[src/rtl/apb_rmw_pkg.sv]
`default_nettype none
// ============================================================================
//  Module      : apb_rmw_pkg
//  Description : Shared types and op codes for the APB read-modify-write
//                master: FSM state enum, command op codes and the RMW phase
//                enum, plus a small op-decode helper.
//  Revision    : 1.0  initial release
// ============================================================================
package apb_rmw_pkg;

    typedef enum logic [1:0] {
        IDLE   = 2'd0,
        SETUP  = 2'd1,
        ACCESS = 2'd2
    } state_t;

    // RMW commands run two APB transfers; this tracks which one is on the bus.
    typedef enum logic {
        RD = 1'b0,
        WR = 1'b1
    } phase_t;

    localparam logic [1:0] OP_READ    = 2'b00;
    localparam logic [1:0] OP_WRITE   = 2'b01;
    localparam logic [1:0] OP_RMW_ADD = 2'b10;
    localparam logic [1:0] OP_RMW_CLR = 2'b11;

    // Both RMW op codes have the MSB set.
    function automatic logic is_rmw(input logic [1:0] op);
        return op[1];
    endfunction

endpackage
`default_nettype wire

[src/rtl/apb_rmw_wdog.sv]
`default_nettype none
// ============================================================================
//  Module      : apb_rmw_wdog
//  Description : ACCESS-phase watchdog. Counts consecutive enabled cycles and
//                flags expiry on the TIMEOUT_CYC-th one. Only compiled when
//                APB_RMW_TIMEOUT_EN is defined.
//  Ports       : clk, rst      clock / async active-high reset
//                i_clr         restart the count (held while the FSM is in SETUP)
//                i_en          count this cycle (ACCESS with pready low)
//                o_expired     this enabled cycle is the TIMEOUT_CYC-th in a row
//  Revision    : 1.0  initial release
// ============================================================================
`ifdef APB_RMW_TIMEOUT_EN
module apb_rmw_wdog #(
    parameter int TIMEOUT_CYC = 16
) (
    input  logic clk,
    input  logic rst,
    input  logic i_clr,
    input  logic i_en,
    output logic o_expired
);

    localparam int c_CNT_W = (TIMEOUT_CYC > 2) ? $clog2(TIMEOUT_CYC) : 1;
    localparam logic [c_CNT_W-1:0] c_LAST = c_CNT_W'(TIMEOUT_CYC - 1);

    logic [c_CNT_W-1:0] r_cnt;

    // Combinational so the FSM can leave ACCESS on the very cycle that
    // completes the run of stalled cycles.
    assign o_expired = i_en && (r_cnt == c_LAST);

    always_ff @(posedge clk or posedge rst) begin
        if (rst) begin
            r_cnt <= '0;
        end else if (i_clr) begin
            r_cnt <= '0;
        end else if (i_en && !o_expired) begin
            r_cnt <= r_cnt + 1'b1;
        end
    end

endmodule
`endif
`default_nettype wire

[src/rtl/apb_rmw_master.sv]
`default_nettype none
// ============================================================================
//  Module      : apb_rmw_master
//  Description : APB master executing single READ / WRITE commands and atomic
//                read-modify-write (add or clear-bits) commands from a simple
//                valid/ready command port. One-cycle response pulse.
//  Ports       : pclk, preset           clock / async active-high reset
//                cmd_valid/cmd_ready    command handshake
//                cmd_op/addr/data       op code, address, write data/operand
//                rsp_valid/data/err     completion pulse, read data, error
//                busy                   command in flight
//                psel..pwdata           APB request outputs
//                prdata/pready/pslverr  APB completion inputs
//  Config      : APB_RMW_TIMEOUT_EN  when defined, an ACCESS phase stalled for
//                TIMEOUT_CYC consecutive cycles is abandoned with rsp_err=1.
//  Revision    : 1.0  initial release
// ============================================================================
module apb_rmw_master
    import apb_rmw_pkg::*;
#(
    parameter int ADDR_W      = 32,
    parameter int DATA_W      = 32,
    parameter int TIMEOUT_CYC = 16
) (
    input  logic              pclk,
    input  logic              preset,
    // command / response
    input  logic              cmd_valid,
    output logic              cmd_ready,
    input  logic [1:0]        cmd_op,
    input  logic [ADDR_W-1:0] cmd_addr,
    input  logic [DATA_W-1:0] cmd_data,
    output logic              rsp_valid,
    output logic [DATA_W-1:0] rsp_data,
    output logic              rsp_err,
    output logic              busy,
    // APB
    output logic              psel,
    output logic              penable,
    output logic              pwrite,
    output logic [ADDR_W-1:0] paddr,
    output logic [DATA_W-1:0] pwdata,
    input  logic [DATA_W-1:0] prdata,
    input  logic              pready,
    input  logic              pslverr
);

    state_t            r_state;
    phase_t            r_phase;
    logic [1:0]        r_op;
    logic [DATA_W-1:0] r_operand;

    logic [DATA_W-1:0] w_wdata_mod;
    logic              w_to_expired;

    assign cmd_ready = (r_state == IDLE);
    assign busy      = (r_state != IDLE);

    // Write-back value for the RMW write phase, built from the live read data
    // in the cycle the read completes. The add wraps (carry dropped).
    always_comb begin
        w_wdata_mod = prdata & ~r_operand;
        if (r_op == OP_RMW_ADD) begin
            w_wdata_mod = prdata + r_operand;
        end
    end

`ifdef APB_RMW_TIMEOUT_EN
    apb_rmw_wdog #(
        .TIMEOUT_CYC (TIMEOUT_CYC)
    ) u_wdog (
        .clk       (pclk),
        .rst       (preset),
        .i_clr     (r_state == SETUP),
        .i_en      ((r_state == ACCESS) && !pready),
        .o_expired (w_to_expired)
    );
`else
    // No watchdog in this build: ACCESS waits for pready indefinitely.
    // TIMEOUT_CYC is never negative, so this is constant false.
    assign w_to_expired = (TIMEOUT_CYC < 0);
`endif

    always_ff @(posedge pclk or posedge preset) begin
        if (preset) begin
            r_state   <= IDLE;
            r_phase   <= RD;
            r_op      <= OP_READ;
            r_operand <= '0;
            psel      <= 1'b0;
            penable   <= 1'b0;
            pwrite    <= 1'b0;
            paddr     <= '0;
            pwdata    <= '0;
            rsp_valid <= 1'b0;
            rsp_err   <= 1'b0;
            rsp_data  <= '0;
        end else begin
            rsp_valid <= 1'b0;
            rsp_err   <= 1'b0;

            case (r_state)
                IDLE: begin
                    if (cmd_valid) begin
                        r_op      <= cmd_op;
                        r_operand <= cmd_data;
                        r_phase   <= RD;
                        psel      <= 1'b1;
                        penable   <= 1'b0;
                        paddr     <= cmd_addr;
                        pwrite    <= (cmd_op == OP_WRITE);
                        pwdata    <= (cmd_op == OP_WRITE) ? cmd_data : '0;
                        r_state   <= SETUP;
                    end
                end

                SETUP: begin
                    penable <= 1'b1;
                    r_state <= ACCESS;
                end

                ACCESS: begin
                    if (pready) begin
                        if (is_rmw(r_op) && (r_phase == RD) && !pslverr) begin
                            // Read half done: keep the pre-modify value for the
                            // response, then start the write-back transfer.
                            rsp_data <= prdata;
                            penable  <= 1'b0;
                            pwrite   <= 1'b1;
                            pwdata   <= w_wdata_mod;
                            r_phase  <= WR;
                            r_state  <= SETUP;
                        end else begin
                            r_state   <= IDLE;
                            psel      <= 1'b0;
                            penable   <= 1'b0;
                            pwrite    <= 1'b0;
                            paddr     <= '0;
                            pwdata    <= '0;
                            rsp_valid <= 1'b1;
                            rsp_err   <= pslverr;
                            // RMW write phase keeps the value captured on read.
                            if (r_op == OP_WRITE) begin
                                rsp_data <= '0;
                            end else if (r_phase == RD) begin
                                rsp_data <= prdata;
                            end
                        end
                    end else if (w_to_expired) begin
                        r_state   <= IDLE;
                        psel      <= 1'b0;
                        penable   <= 1'b0;
                        pwrite    <= 1'b0;
                        paddr     <= '0;
                        pwdata    <= '0;
                        rsp_valid <= 1'b1;
                        rsp_err   <= 1'b1;
                        rsp_data  <= '0;
                    end
                end

                default: begin
                    r_state <= IDLE;
                    psel    <= 1'b0;
                    penable <= 1'b0;
                    pwrite  <= 1'b0;
                    paddr   <= '0;
                    pwdata  <= '0;
                end
            endcase
        end
    end

endmodule
`default_nettype wire

[config.mk]
export PLATFORM = asap7
export DESIGN_NAME = apb_rmw_master
export DESIGN_NICKNAME = d
export VERILOG_FILES = /design/src/rtl/apb_rmw_pkg.sv /design/src/rtl/apb_rmw_wdog.sv /design/src/rtl/apb_rmw_master.sv
export SDC_FILE = /design/constraint.sdc
export NUM_CORES = 1
export LEC_CHECK = 0
export BUFFER_PORTS_ARGS = -buffer_cell BUFx4_ASAP7_75t_R
export CAP_MARGIN = 20
export CELL_PAD_IN_SITES_DETAIL_PLACEMENT = 0
export CELL_PAD_IN_SITES_GLOBAL_PLACEMENT = 1
export CORE_MARGIN = 2
export CORE_UTILIZATION = 35
export CORNER = TC
export DETAILED_ROUTE_END_ITERATION = 10
export GPL_TIMING_DRIVEN = 1
export PLACE_DENSITY_LB_ADDON = 0.25
export SYNTH_ARGS = -nofsm -noshare
export SYNTH_HDL_FRONTEND = slang
export SYNTH_SLANG_ARGS = --single-unit
[constraint.sdc]
# times in ps, capacitances in fF
create_clock -name pclk -period 1100 [get_ports pclk]
set_clock_uncertainty 5 [all_clocks]
set_input_delay 220 -clock pclk [delete_from_list [all_inputs] [get_ports pclk]]
set_output_delay 220 -clock pclk [all_outputs]
set_load 2 [all_outputs]
[asap7_excerpts/config.mk]
# Excerpt of asap7/config.mk
# The design's config.mk overrides what is set with ?=.
export DONT_USE_CELLS          = *x1p*_ASAP7* *xp*_ASAP7*
export DONT_USE_CELLS          += SDF* ICG*
export IO_PLACER_H             ?= M4
export IO_PLACER_V             ?= M5
export PLACE_DENSITY ?= 0.60
export MIN_ROUTING_LAYER       ?= M2
export MIN_CLK_ROUTING_LAYER   ?= M4
export MAX_ROUTING_LAYER       ?= M7
[asap7_excerpts/tech.lef]
# Excerpt of asap7/lef/asap7_tech_1x_201209.lef
LAYER M1
  TYPE ROUTING ;
  DIRECTION VERTICAL ;
  PITCH 0.036 ;
  WIDTH 0.018 ;
END M1
LAYER M2
  TYPE ROUTING ;
  DIRECTION HORIZONTAL ;
  WIDTH 0.018 ;
  PITCH 0.045 0.036 ;
END M2
LAYER M3
  TYPE ROUTING ;
  DIRECTION VERTICAL ;
  PITCH 0.036 ;
  WIDTH 0.018 ;
END M3
LAYER M4
  TYPE ROUTING ;
  DIRECTION HORIZONTAL ;
  PITCH 0.048 ;
  WIDTH 0.024 ;
END M4
LAYER M5
  TYPE ROUTING ;
  DIRECTION VERTICAL ;
  PITCH 0.048 ;
  WIDTH 0.024 ;
END M5
LAYER M6
  TYPE ROUTING ;
  DIRECTION HORIZONTAL ;
  PITCH 0.064 ;
  WIDTH 0.032 ;
END M6
LAYER M7
  TYPE ROUTING ;
  DIRECTION VERTICAL ;
  PITCH 0.064 ;
  WIDTH 0.032 ;
  TYPE ROUTING ;
  DIRECTION VERTICAL ;
END M7
# Excerpt of asap7/lef/asap7sc7p5t_28_R_1x_220121a.lef
SITE asap7sc7p5t
  CLASS CORE ;
  SIZE 0.054 BY 0.270 ;
END asap7sc7p5t
[asap7_excerpts/setRC.tcl]
# Excerpt of asap7/setRC.tcl
# kohm/um and fF/um, for estimates until the routed wires are extracted.
set_layer_rc -layer M2 -resistance 4.62311E-02 -capacitance 1.84542E-01
set_layer_rc -layer M3 -resistance 3.63251E-02 -capacitance 1.53955E-01
set_layer_rc -layer M4 -resistance 2.03083E-02 -capacitance 1.89434E-01
set_layer_rc -layer M5 -resistance 1.93005E-02 -capacitance 1.71593E-01
set_layer_rc -layer M6 -resistance 1.18619E-02 -capacitance 1.76146E-01
set_layer_rc -layer M7 -resistance 1.25311E-02 -capacitance 1.47030E-01
set_wire_rc -signal -resistance 3.23151E-02 -capacitance 1.73323E-01
set_wire_rc -clock -resistance 5.13971E-02 -capacitance 1.44549E-01
[asap7_excerpts/cells.lib]
/* Excerpt of the cell library that the flow read, with its values unchanged. Cells: for some kinds
   of gate, the type with the most instances after synthesis (run 1). It also covers part of the
   worst setup path after layout (run 1). Some of that path's arcs have their delay table, with only
   the index points near the path's slews and loads. Of an arc's conditions, only those that set its
   delay on the path are kept. The other tables are samples, cut to their first index points. All
   files have the units and conditions of the first. Other cells, attributes and tables are omitted.
   */
/* asap7/lib/NLDM/asap7sc7p5t_AO_RVT_TT_nldm_211120.lib.gz */
library (asap7sc7p5t_AO_RVT_TT_nldm_211120) {
  delay_model : table_lookup;
  capacitive_load_unit (1,ff);
  leakage_power_unit : "1pW";
  time_unit : "1ps";
  voltage_unit : "1V";
  input_threshold_pct_fall : 50;
  input_threshold_pct_rise : 50;
  nom_temperature : 25;
  nom_voltage : 0.7;
  output_threshold_pct_fall : 50;
  output_threshold_pct_rise : 50;
  slew_lower_threshold_pct_fall : 10;
  slew_lower_threshold_pct_rise : 10;
  slew_upper_threshold_pct_fall : 90;
  slew_upper_threshold_pct_rise : 90;
  operating_conditions (PVT_0P7V_25C) {
    process : 1;
    temperature : 25;
    voltage : 0.7;
  }
  lu_table_template (delay_template_7x7_x1) {
    variable_1 : input_net_transition;
    variable_2 : total_output_net_capacitance;
  }
  cell (AO21x1_ASAP7_75t_R) {
    area : 0.08748;
    leakage_power () {
      value : 121.333;
    }
    pin (Y) {
      direction : output;
      function : "(A1 * A2) + (B)";
      timing () {
        related_pin : "A1";
        timing_sense : positive_unate;
        timing_type : combinational;
        cell_fall (delay_template_7x7_x1) {
          index_1 ("10, 20, 40, 80");
          index_2 ("1.44, 2.88, 5.76, 11.52, 23.04");
          values ( \
            "24.2102, 29.479, 39.152, 57.9507, 95.3155", \
            "27.4572, 32.7291, 42.4191, 61.2048, 98.5724", \
            "33.0527, 38.3962, 48.1216, 66.9248, 104.294", \
            "40.6912, 46.1233, 55.9614, 74.99, 112.415" \
          );
        }
      }
    }
    pin (A1) {
      direction : input;
      capacitance : 0.556025;
      rise_capacitance : 0.556025;
      fall_capacitance : 0.547479;
    }
    pin (A2) {
      direction : input;
      capacitance : 0.57002;
      rise_capacitance : 0.57002;
      fall_capacitance : 0.56961;
    }
    pin (B) {
      direction : input;
      capacitance : 0.570737;
      rise_capacitance : 0.56451;
      fall_capacitance : 0.570737;
    }
  }
}
/* asap7/lib/NLDM/asap7sc7p5t_INVBUF_RVT_TT_nldm_220122.lib.gz */
library (asap7sc7p5t_INVBUF_RVT_TT_nldm_211120) {
  lu_table_template (delay_template_7x7_x1) {
    variable_1 : input_net_transition;
    variable_2 : total_output_net_capacitance;
  }
  cell (BUFx4_ASAP7_75t_R) {
    area : 0.10206;
    pin (Y) {
      direction : output;
      function : "A";
      timing () {
        related_pin : "A";
        timing_sense : positive_unate;
        timing_type : combinational;
        cell_fall (delay_template_7x7_x1) {
          index_1 ("5, 10");
          index_2 ("2.88, 5.76");
          values ( \
            "26.2343, 29.8807", \
            "27.8941, 31.5193" \
          );
        }
      }
    }
    pin (A) {
      direction : input;
      capacitance : 0.538751;
      rise_capacitance : 0.538751;
      fall_capacitance : 0.538594;
    }
  }
  cell (INVx1_ASAP7_75t_R) {
    area : 0.04374;
    leakage_power () {
      value : 51.1588;
    }
    pin (Y) {
      direction : output;
      function : "!A";
      timing () {
        related_pin : "A";
        timing_sense : negative_unate;
        timing_type : combinational;
        cell_fall (delay_template_7x7_x1) {
          index_1 ("80, 160, 320");
          index_2 ("0.72, 1.44, 2.88");
          values ( \
            "17.3575, 23.7179, 33.1966", \
            "22.5185, 31.2389, 44.3655", \
            "28.6074, 40.4989, 58.5851" \
          );
        }
      }
    }
    pin (A) {
      direction : input;
      capacitance : 0.619928;
      rise_capacitance : 0.619928;
      fall_capacitance : 0.619647;
    }
  }
}
/* asap7/lib/NLDM/asap7sc7p5t_OA_RVT_TT_nldm_211120.lib.gz */
library (asap7sc7p5t_OA_RVT_TT_nldm_211120) {
  lu_table_template (delay_template_7x7_x1) {
    variable_1 : input_net_transition;
    variable_2 : total_output_net_capacitance;
  }
  cell (OA211x2_ASAP7_75t_R) {
    area : 0.11664;
    pin (Y) {
      direction : output;
      function : "(A1 * B * C) + (A2 * B * C)";
      timing () {
        related_pin : "C";
        timing_sense : positive_unate;
        timing_type : combinational;
        when : "(A1 * A2 * B)";
        cell_fall (delay_template_7x7_x1) {
          index_1 ("10, 20, 40");
          index_2 ("1.44, 2.88");
          values ( \
            "38.6479, 42.7264", \
            "42.104, 46.1781", \
            "49.774, 53.8421" \
          );
        }
      }
    }
    pin (A1) {
      direction : input;
      capacitance : 0.488092;
      rise_capacitance : 0.483123;
      fall_capacitance : 0.488092;
    }
    pin (A2) {
      direction : input;
      capacitance : 0.516908;
      rise_capacitance : 0.516651;
      fall_capacitance : 0.516908;
    }
    pin (B) {
      direction : input;
      capacitance : 0.393812;
      rise_capacitance : 0.393812;
      fall_capacitance : 0.387549;
    }
    pin (C) {
      direction : input;
      capacitance : 0.404454;
      rise_capacitance : 0.404454;
      fall_capacitance : 0.395856;
    }
  }
  cell (OA21x2_ASAP7_75t_R) {
    area : 0.10206;
    leakage_power () {
      value : 177.822;
    }
    pin (Y) {
      direction : output;
      function : "(A1 * B) + (A2 * B)";
    }
    pin (A1) {
      direction : input;
      capacitance : 0.554684;
      rise_capacitance : 0.547145;
      fall_capacitance : 0.554684;
    }
    pin (A2) {
      direction : input;
      capacitance : 0.584891;
      rise_capacitance : 0.583924;
      fall_capacitance : 0.584891;
    }
    pin (B) {
      direction : input;
      capacitance : 0.572654;
      rise_capacitance : 0.572654;
      fall_capacitance : 0.565111;
    }
  }
}
/* asap7/lib/NLDM/asap7sc7p5t_SEQ_RVT_TT_nldm_220123.lib */
library (asap7sc7p5t_SEQ_RVT_TT_nldm_220123) {
  power_lut_template (passive_power_template_7x1) {
    variable_1 : input_transition_time;
  }
  cell (DFFASRHQNx1_ASAP7_75t_R) {
    area : 0.37908;
    leakage_power () {
      value : 288.555;
    }
    pin (QN) {
      direction : output;
      function : "IQN";
    }
    pin (CLK) {
      direction : input;
      capacitance : 0.462899;
      rise_capacitance : 0.462899;
      fall_capacitance : 0.461096;
      internal_power () {
        when : "(!D * !RESETN * !SETN * !QN)";
        rise_power (passive_power_template_7x1) {
          index_1 ("5, 10, 20");
          values ( \
            "0.267014, 0.264108, 0.259228" \
          );
        }
      }
    }
    pin (D) {
      direction : input;
      capacitance : 0.561679;
      rise_capacitance : 0.561679;
      fall_capacitance : 0.558755;
    }
    pin (RESETN) {
      direction : input;
      capacitance : 0.73979;
      rise_capacitance : 0.73979;
      fall_capacitance : 0.737324;
    }
    pin (SETN) {
      direction : input;
      capacitance : 1.07945;
      rise_capacitance : 1.07724;
      fall_capacitance : 1.07945;
    }
    ff (IQN,IQNN) {
      clear : "!SETN";
      clocked_on : "CLK";
      next_state : "!D";
      preset : "!RESETN";
    }
  }
}
/* asap7/lib/NLDM/asap7sc7p5t_SIMPLE_RVT_TT_nldm_211120.lib.gz */
library (asap7sc7p5t_SIMPLE_RVT_TT_nldm_211120) {
  lu_table_template (delay_template_7x7_x1) {
    variable_1 : input_net_transition;
    variable_2 : total_output_net_capacitance;
  }
  cell (AND2x2_ASAP7_75t_R) {
    area : 0.08748;
    pin (Y) {
      direction : output;
      function : "(A * B)";
      timing () {
        related_pin : "B";
        timing_sense : positive_unate;
        timing_type : combinational;
        cell_fall (delay_template_7x7_x1) {
          index_1 ("5, 10, 20, 40");
          index_2 ("1.44, 2.88, 5.76");
          values ( \
            "19.0076, 22.1021, 27.4", \
            "20.6979, 23.8095, 29.1045", \
            "24.3725, 27.4639, 32.7735", \
            "30.8326, 34.0313, 39.3245" \
          );
        }
      }
    }
    pin (A) {
      direction : input;
      capacitance : 0.483326;
      rise_capacitance : 0.483326;
      fall_capacitance : 0.470103;
    }
    pin (B) {
      direction : input;
      capacitance : 0.526322;
      rise_capacitance : 0.526025;
      fall_capacitance : 0.526322;
    }
  }
  cell (AND3x1_ASAP7_75t_R) {
    area : 0.08748;
    leakage_power () {
      value : 100.76;
    }
    pin (Y) {
      direction : output;
      function : "(A * B * C)";
    }
    pin (A) {
      direction : input;
      capacitance : 0.589755;
      rise_capacitance : 0.589102;
      fall_capacitance : 0.589755;
    }
    pin (B) {
      direction : input;
      capacitance : 0.553015;
      rise_capacitance : 0.553015;
      fall_capacitance : 0.541101;
    }
    pin (C) {
      direction : input;
      capacitance : 0.55229;
      rise_capacitance : 0.55229;
      fall_capacitance : 0.539277;
    }
  }
  cell (FAx1_ASAP7_75t_R) {
    area : 0.20412;
    pin (CON) {
      direction : output;
      function : "(!A * !B) + (!A * !CI) + (!B * !CI)";
      timing () {
        related_pin : "CI";
        timing_sense : negative_unate;
        timing_type : combinational;
        when : "(!A * B)";
        cell_rise (delay_template_7x7_x1) {
          index_1 ("10, 20");
          index_2 ("1.44, 2.88, 5.76");
          values ( \
            "25.8776, 37.3081, 60.1437", \
            "28.9828, 40.3977, 63.193" \
          );
        }
      }
    }
    pin (SN) {
      direction : output;
      function : "(A * B * !CI) + (A * !B * CI) + (!A * B * CI) + (!A * !B * !CI)";
    }
    pin (A) {
      direction : input;
      capacitance : 1.82696;
      rise_capacitance : 1.82329;
      fall_capacitance : 1.82696;
    }
    pin (B) {
      direction : input;
      capacitance : 1.99671;
      rise_capacitance : 1.99586;
      fall_capacitance : 1.99671;
    }
    pin (CI) {
      direction : input;
      capacitance : 1.49446;
      rise_capacitance : 1.4923;
      fall_capacitance : 1.49446;
    }
  }
  cell (XNOR2x2_ASAP7_75t_R) {
    area : 0.16038;
    pin (Y) {
      direction : output;
      function : "(A * B) + (!A * !B)";
      timing () {
        related_pin : "B";
        timing_sense : negative_unate;
        timing_type : combinational;
        when : "!A";
        cell_fall (delay_template_7x7_x1) {
          index_1 ("40, 80");
          index_2 ("1.44, 2.88");
          values ( \
            "42.1618, 45.8018", \
            "47.7911, 51.4048" \
          );
        }
      }
    }
    pin (A) {
      direction : input;
      capacitance : 0.972655;
      rise_capacitance : 0.968393;
      fall_capacitance : 0.972655;
    }
    pin (B) {
      direction : input;
      capacitance : 0.940348;
      rise_capacitance : 0.940348;
      fall_capacitance : 0.83577;
    }
  }
}
The excerpt's cells in the synthesized netlist (run 1)
Cells by type: INVx1 (number 169, area of all instances 7.392 µm²); DFFASRHQNx1 (number 137, area of all instances 51.934 µm²); AO21x1 (number 78, area of all instances 6.823 µm²); AND3x1 (number 75, area of all instances 6.561 µm²); AND2x2 (number 65, area of all instances 5.686 µm²); OA21x2 (number 61, area of all instances 6.226 µm²); XNOR2x2 (number 41, area of all instances 6.576 µm²); OA211x2 (number 25, area of all instances 2.916 µm²); FAx1 (number 1, area of all instances 0.204 µm²); types not in the excerpt (37) (number 372, area of all instances 40.766 µm²); total (number 1024, area of all instances 135.084 µm²).

Cell delays on the worst setup path of the routed design (run 1)
With extracted wires. A load is pins plus wire; the timer also models wire resistance, so a delay can differ from the table's value at that load.

Path kind: input port to flip-flop. Arrival at the input port: 220.0 ps.

Arc by arc: BUFx4 (arc A->Y, transitions fall->fall, input wire delay 0.1 ps, slew at the input 0.3 ps, load 3.88 fF, cell delay 25.6 ps); AND2x2 (arc B->Y, transitions fall->fall, input wire delay 1.2 ps, slew at the input 15.8 ps, load 1.60 fF, cell delay 23.1 ps); FAx1 (arc CI->CON, transitions fall->rise, input wire delay 0.1 ps, slew at the input 10.6 ps, load 4.59 fF, cell delay 50.7 ps); INVx1 (arc A->Y, transitions rise->fall, input wire delay 0.8 ps, slew at the input 99.2 ps, load 0.48 fF, cell delay 16.3 ps); OA211x2 (arc C->Y, transitions fall->fall, input wire delay 0.0 ps, slew at the input 20.1 ps, load 2.53 fF, cell delay 45.1 ps); OA31x2 (arc A3->Y, transitions fall->fall, input wire delay 0.2 ps, slew at the input 19.4 ps, load 1.56 fF, cell delay 27.8 ps); AO21x1 (arc A1->Y, transitions fall->fall, input wire delay 0.2 ps, slew at the input 13.8 ps, load 5.93 fF, cell delay 40.2 ps); AO21x1 (arc A1->Y, transitions fall->fall, input wire delay 1.5 ps, slew at the input 46.8 ps, load 4.66 fF, cell delay 45.5 ps); AO21x2 (arc A1->Y, transitions fall->fall, input wire delay 0.4 ps, slew at the input 37.8 ps, load 4.55 fF, cell delay 41.1 ps); AOI221x1 (arc A1->Y, transitions fall->rise, input wire delay 0.4 ps, slew at the input 23.0 ps, load 2.61 fF, cell delay 29.4 ps); XNOR2x2 (arc B->Y, transitions rise->fall, input wire delay 0.2 ps, slew at the input 43.4 ps, load 0.54 fF, cell delay 40.4 ps); OA211x2 (arc A1->Y, transitions fall->fall, input wire delay 0.0 ps, slew at the input 9.3 ps, load 1.02 fF, cell delay 31.6 ps); OAI21x1 (arc A2->Y, transitions fall->rise, input wire delay 0.1 ps, slew at the input 13.8 ps, load 0.63 fF, cell delay 12.3 ps).

Arrival time: 654.3 ps. Required time: 1157.2 ps. Setup slack: 502.9 ps.

==> results of run 1 <==
power by group:
group,switching [mW],internal (mW),leakage [nW]
logic,0.321,0.329,91.0
registers,0.0456,0.240,23.2
clock network,0.0666,0.0823,7.32
cells in the mapped netlist, drive strengths merged (3+ instances only):
master     number  area share
MAJ            18       0.017
OAI21          16       0.014
DFFASRHQN     137        0.38
OA211          25       0.022
OAI22           3      0.0032
AO21           80       0.052
AOI22          10       0.011
AND2           65       0.042
NOR3            3      0.0045
OR2            38       0.025
AOI221          3      0.0045
AO221          33       0.036
XNOR2          48       0.058
AO22           11       0.011
AO32           44       0.038
AND4            9      0.0068
NOR2           11      0.0071
OR4             5      0.0038
AOI211          3      0.0039
NAND2          36       0.023
AND3           75       0.049
OR3            25       0.016
AND5            3      0.0026
OA21           61       0.046
AOI21          12       0.010
BUF            61       0.033
INV           173       0.057
OA22            3      0.0032
XOR2            3      0.0036
worst max-delay path by stage:
stage	end	startpoint
after floorplan	pwdata[28]	prdata[0]
after global placement	pwdata[28]	prdata[0]
after detailed placement	pwdata[28]	prdata[0]
after CTS	pwdata[28]	prdata[0]
after global routing	pwdata[28]	prdata[0]
final	pwdata[28]	prdata[0]
cells by family after synthesis:
kind of cell / count (synthesis) / synth area share
buf+inv: 234 / 0.0899
flops: 137 / 0.384
compound gates: 310 / 0.263
simple gates: 272 / 0.182
other cells: 1 / 0.000324
xor+xnor: 51 / 0.0613
fa+ha+maj: 19 / 0.0190
final cells by class:
type | count | area share
clock buffers | 21 | 0.0245
clock inverters | 10 | 0.00954
inverters | 173 | 0.0457
multi-input cells | 652 | 0.422
flip-flops and latches | 137 | 0.309
well taps | 144 | 0.0250
tie cells | 137 | 0.0356
repair buffers | 213 | 0.129
flip-flops by register name, indices dropped and copies added, names as in the netlist:
register / count
r_state: 1
r_phase: 1
r_op: 2
penable: 1
pwdata: 32
rsp_valid: 1
pwrite: 1
r_operand: 32
rsp_err: 1
paddr: 32
psel: 1
rsp_data: 32
routing by layer:
metal	up-vias	share of wire	wire length [um]	global-route usage
M1	4008	-	-	-
M2	6137	0.40	1560	0.191
M3	612	0.45	1790	0.158
M4	150	0.090	357	0.0308
M5	2	0.060	235	0.0353
M6	0	0	0	0
M7	-	0	0	0
==> impl_metrics.yaml, run 1 <==
synthesis:
  ys_async_sr_fraction: 1.00
  synth-seq-cells: 137
  synth-seq-area-share: 0.384
  netlist_area_sq_um: 135
  synth_warnings: 1
  synthesis.instances: 1024
  netlist-cell-type-count: 46
  yosys_most_used_dff: "DFFASRHQNx1"
  postSynthAreaPerCell_sq_um: 0.132
cells_and_area:
  fin_cells: 1487
  final_cell_mix: "206 x BUFx4, 168 x INVx1, 137 x DFFASRHQNx1, 137 x TIEHIx1, 78 x AO21x1"
  drive_gt1_frac: 0.385
  syn_to_final_growth_pct: 24.5
  multiInputGateArea_sq_um: 71.0
  antenna-diode-count: 0
  regArea_sq_um: 51.9
  finalInstanceArea_sq_um: 168
  n_fill_cell: 2016
  final_common_cell: "BUFx4"
  nets: 1435
  finalCoreUtilization: 0.442
setup_path:
  r2r-end: "pwdata[28]"
  reg2regPathDepth: 13
  crit_cells: 13
  required_ps: 1157
  crit_path_max_fanout: 6
  crit_path_end_kind: "register"
  worstSetupStartpointType: "input pin"
  crit-reg2reg-launch: "r_operand[0]"
  critical_path_class: "in -> reg"
  worstPathCellList: "BUFx4 > AND2x2 > FAx1 > INVx1 > OA211x2 > OA31x2 > AO21x1 > AO21x1 > AO21x2 > AOI221x1 > XNOR2x2 > OA211x2 > OAI21x1"
  slowest_stage: "FAx1"
  slowest_delay_ps: 51
  crit_buf_inv: 2
  crit_family: "compound AO/OA/AOI/OAI gates"
  worst_ep_arrival_time_ps: 654
  r2r_slack_ps: 583
power:
  ir_drop_mv: 1.38
  power.total_mw: 1.09
  p_per_area_nw_per_um2: 6460
  total_leakage_power_nw: 121
timing:
  drv_slew: 0
  finalCritPeriodShare: 0.543
  worstMarginPinSlew_ps: 298
  tns_ps: 0
  hold-worst-slack_ps: 52.4
  fmax_mhz: 1670
  relSlewSlack: 0.0701
  layout_min_cycle_time_ps: 597
  rsz0062_at_grt: "no"
  fin_ws_ps: 503
  hold_violations: 0
  finalSetupViolations: 0
detailed_routing:
  drt-initial-drc-count: 211
  drt_pre_antenna_iters: 4
  vias_per_cell: 7.34
  totalWireLength_um: 3950
  routed-via-count: 10900
  drtAntennaViolNets: 0
  drc: 0
  wl_per_cell_um: 2.66
die:
  dieArea_sq_um: 559
  ios: 206
  start_util: 0.355
  core_area_sq_um: 380
  dieHeight_um: 23.6
  rows: 72
  die_w_um: 23.6
place:
  numPortBuffers: 205
  placed_area_sq_um: 162
  dp_slack_ps: 417
  dp.cells: 1456
  gp_congestion: 0.570
  dp_hpwl_um: 2900
clock_network:
  cts_tree: "built"
  clock-sinks: 137
  cts_setup_buffers: 0
  clockBufferDepth: 2
  cts_hold_buf: 0
  clk_latency_ps: 89
  ctsResizeCount: 0
  cts_buffers: 17
  cts.clk_slew.worst_paths_ps: 15
  root_buffer: "BUFx4"
  htree_levels: 4
global_routing:
  overflow: 0
  grt_pass1_vias: 9921
  grt_pass1_wl_um: 5870
  grt_use_total: 0.0845
  grt_max_degree: 83
flow_run:
  drv_cap: 0
min_path:
  hp-class: "reg -> reg"
  hold_depth: 1
  worst_hold_startpoint: "pwdata[25]"
  hold_end: "pwdata[25]"
outcome:
  outcome: "complete, no violations"
Power figures use the tool's default switching activity.
==> run 2: changes to the inputs <==
clock period = 620 ps   (was 1100 ps; I/O delays follow)
==> impl_metrics.yaml, run 2 (synthesized netlist as in run 1, its figures left out) <==
outcome:
  outcome: "complete, no violations"
cells_and_area:
  syn_to_final_growth_pct: 24.2
  finalCoreUtilization: 0.441
  final_cell_mix: "206 x BUFx4, 168 x INVx1, 137 x DFFASRHQNx1, 137 x TIEHIx1, 78 x AO21x1"
  fin_cells: 1489
  drive_gt1_frac: 0.386
  nets: 1437
  antenna-diode-count: 0
  final_common_cell: "BUFx4"
timing:
  relSlewSlack: 0.212
  tns_ps: 0
  layout_min_cycle_time_ps: 512
  fmax_mhz: 1950
  worstMarginPinSlew_ps: 252
  hold-worst-slack_ps: 52.2
  rsz0062_at_grt: "no"
  hold_violations: 0
  finalSetupViolations: 0
  finalCritPeriodShare: 0.825
  drv_slew: 0
clock_network:
  cts_tree: "built"
  clk_latency_ps: 88
  cts_buffers: 17
  root_buffer: "BUFx4"
  cts.clk_slew.worst_paths_ps: 16
  clockBufferDepth: 2
  cts_setup_buffers: 0
  htree_levels: 4
  clock-sinks: 137
  cts_hold_buf: 0
  ctsResizeCount: 0
setup_path:
  reg2regPathDepth: 13
  crit_family: "compound AO/OA/AOI/OAI gates"
  critical_path_class: "reg -> reg"
  r2r_slack_ps: 108
  worstSetupStartpointType: "register"
  worstPathCellList: "INVx1 > AND2x2 > FAx1 > INVx1 > OA211x2 > OA31x2 > AO21x1 > AO21x1 > AO21x2 > AOI221x1 > XNOR2x2 > OA211x2 > OAI21x1"
  slowest_delay_ps: 63
  crit_path_end_kind: "register"
  worst_ep_arrival_time_ps: 573
  r2r-end: "pwdata[28]"
  required_ps: 681
  crit_path_max_fanout: 6
  endpoint: "pwdata[28]"
  crit-reg2reg-launch: "r_operand[0]"
  crit_buf_inv: 2
  crit_cells: 13
  cp-startpoint: "r_operand[0]"
  slowest_stage: "DFFASRHQNx1"
global_routing:
  grt_use_total: 0.0841
  grt_pass1_vias: 9881
  grt_pass1_wl_um: 5850
  grt_max_degree: 78
  overflow: 0
place:
  dp_hpwl_um: 2950
  dp.cells: 1458
  numPortBuffers: 205
  gp_congestion: 0.576
detailed_routing:
  drt-initial-drc-count: 251
  wl_per_cell_um: 2.67
  drt_pre_antenna_iters: 4
  drtAntennaViolNets: 0
  drc: 0
  totalWireLength_um: 3970
  routed-via-count: 11000
  vias_per_cell: 7.39
die:
  ios: 206
  start_util: 0.355
  dieHeight_um: 23.6
  core_area_sq_um: 380
  dieArea_sq_um: 559
  die_w_um: 23.6
  rows: 72
power:
  ir_drop_mv: 2.94
  p_per_area_nw_per_um2: 11500
  total_leakage_power_nw: 122
min_path:
  hp-class: "reg -> reg"
flow_run:
  drv_cap: 0
## run 2: cell type report
type	instances	area, sq um
clock buffers	20	3.85
clock inverters	11	1.28
fillers	2083	212
inverters	173	7.68
multi-input cells	652	71.0
flip-flops and latches	137	51.9
well taps	144	4.20
tie cells	137	5.99
repair buffers	215	21.9
## run 2: per-layer routing
metal | vias up | wire, um | track usage
M1 | 4015 | - | -
M2 | 6166 | 1500 | 0.186
M3 | 663 | 1830 | 0.160
M4 | 152 | 416 | 0.0330
M5 | 2 | 225 | 0.0341
M6 | 0 | 0 | 0
M7 | - | 0 | 0
## run 2: worst min-delay path by stage
stage,endpoint,slack [ps],from,depth (start not counted)
after global routing,pwdata[25],53,pwdata[25],1
final,pwdata[21],52,pwdata[21],1
after global placement,pwdata[19],52,pwdata[19],1
after floorplan,pwdata[18],50,pwdata[18],1
after CTS,pwdata[19],52,pwdata[19],1
after detailed placement,pwdata[19],53,pwdata[19],1
## run 2: where the power goes
group / leakage (nW) / internal, mW / switching, mW
clock: 7.03 / 0.138 / 0.121
combinational: 91.4 / 0.586 / 0.569
sequential: 23.2 / 0.426 / 0.0815
total: 122 / 1.15 / 0.772
## run 2: through the flow
step	cell area (sq um)	power [mW]	worst slack (ps)
2_1_floorplan	141	1.39	99.6
3_3_place_gp	163	1.67	37.2
3_5_place_dp	163	1.68	36.2
4_1_cts	168	1.94	106
5_1_grt	168	2.00	88.8
6_report	168	1.92	108
==> run 3: changes to the inputs <==
clock period = 425 ps   (was 620 ps; I/O delays follow)
==> impl_metrics.yaml, run 3 (synthesized netlist as in run 1, its figures left out) <==
outcome:
  outcome: "complete, but fails checks"
  violations: "setup timing"
die:
  start_util: 0.355
  rows: 72
  ios: 206
  die_w_um: 23.6
  dieHeight_um: 23.6
  core_area_sq_um: 380
  dieArea_sq_um: 559
detailed_routing:
  drt-initial-drc-count: 331
  wl_m3_um: 1880
  wl_per_cell_um: 2.59
  wl_m2_um: 1600
  drtAntennaViolNets: 0
  drc: 0
  routed-via-count: 11300
  vias_per_cell: 7.14
  totalWireLength_um: 4110
  drt_pre_antenna_iters: 4
  m4_length_um: 403
setup_path:
  r2r-end: "pwdata[28]"
  worstPathCellList: "INVx1 > AND2x4 > FAx1 > BUFx3 > INVx2 > OA211x2 > OA31x2 > AO21x2 > AO21x2 > AO21x2 > AOI221x1 > XNOR2x2 > OA211x2 > OAI21x1"
  slowest_stage: "DFFASRHQNx1"
  required_ps: 488
  cp-startpoint: "r_operand[0]"
  crit_path_end_kind: "register"
  r2r_slack_ps: -23
  crit_cells: 14
  worstSetupStartpointType: "register"
  worst_ep_arrival_time_ps: 511
  slowest_delay_ps: 60
  reg2regPathDepth: 14
  crit_top_cell: "AO21x2"
  critical_path_class: "reg -> reg"
  endpoint: "pwdata[28]"
  crit_family: "compound AO/OA/AOI/OAI gates"
  crit_buf_inv: 3
  crit-reg2reg-launch: "r_operand[0]"
  crit_path_max_fanout: 4
timing:
  finalSetupViolations: 11
  fmax_mhz: 2230
  layout_min_cycle_time_ps: 448
  fin_ws_ps: -23.1
  hold-worst-slack_ps: 19.9
  drv_slew: 0
  rsz0062_at_grt: "yes"
  hold_violations: 0
  worstMarginPinSlew_ps: 144
  finalCritPeriodShare: 1.05
  relSlewSlack: 0.550
place:
  placed_area_sq_um: 171
  dp_hpwl_um: 3130
  dp.cells: 1547
  gp_congestion: 0.583
  dp_slack_ps: -73.6
  numPortBuffers: 205
global_routing:
  overflow: 0
  grt_use_total: 0.0876
  grt_pass1_vias: 10300
  grt_pass1_wl_um: 6090
  grt_max_degree: 59
clock_network:
  clockBufferDepth: 2
  htree_levels: 4
  cts_buffers: 17
  cts.clk_slew.worst_paths_ps: 17
  clock-sinks: 137
  cts_tree: "built"
  clk_latency_ps: 89
  root_buffer: "BUFx4"
cells_and_area:
  syn_to_final_growth_pct: 31.4
  nets: 1537
  final_common_cell: "BUFx4"
  fin_cells: 1590
  final_cell_mix: "206 x BUFx4, 166 x INVx1, 137 x DFFASRHQNx1, 137 x TIEHIx1, 103 x BUFx3"
  antenna-diode-count: 0
  finalInstanceArea_sq_um: 177
  drive_gt1_frac: 0.432
power:
  p_per_area_nw_per_um2: 16800
  ir_drop_mv: 4.21
  total_leakage_power_nw: 134
min_path:
  hp-class: "in -> reg"
flow_run:
  drv_cap: 0
## run 3: worst min-delay path by stage
stage | startpoint | to | slack [ps] | cells after the start
2_1_floorplan | pwdata[18] | pwdata[18] | 50 | 1
3_3_place_gp | pwdata[19] | pwdata[19] | 53 | 1
3_5_place_dp | pwdata[19] | pwdata[19] | 53 | 1
4_1_cts | cmd_addr[28] | paddr[28] | 15 | 2
5_1_grt | cmd_addr[28] | paddr[28] | 12 | 2
6_report | pslverr | rsp_err | 20 | 2
## run 3: final cells by class
cell class                 instances  area, sq um
clock inverter                    13         1.76
inverter                         173         7.71
tap                              144         4.20
fill                            2049          203
clock buffer                      19         3.72
sequential                       137         51.9
multi-input combinational        652         71.1
timing repair buffer             315         31.0
tie                              137         5.99
## run 3: metrics by stage
stage,utilization,power [mW],TNS [ps]
after global routing,0.467,3.10,-307
after global placement,0.449,2.56,-741
after CTS,0.466,2.98,-173
after floorplan,-,2.03,-203
after detailed placement,0.449,2.57,-784
final,0.467,2.97,-145
## run 3: report_power, final
part	internal, mW	total, mW	switching [mW]	leakage (nW)
logic	0.980	1.86	0.882	104
registers	0.620	0.728	0.108	23.2
clock network	0.199	0.384	0.185	7.20
## run 3: repair_timing
item	in CTS	in global routing
endpoints found under the setup margin	12	15
pin swaps	18	12
hold buffers	0	0
gates cloned	0	0
setup buffers	6	5
gates resized for setup	2	3
## run 3: per-layer routing
layer,up-vias,share of wire,global-route usage
M4,134,0.098,0.0337
M7,-,0,0
M3,682,0.46,0.165
M6,0,0,0
M1,4213,-,-
M5,0,0.054,0.0344
M2,6317,0.39,0.197
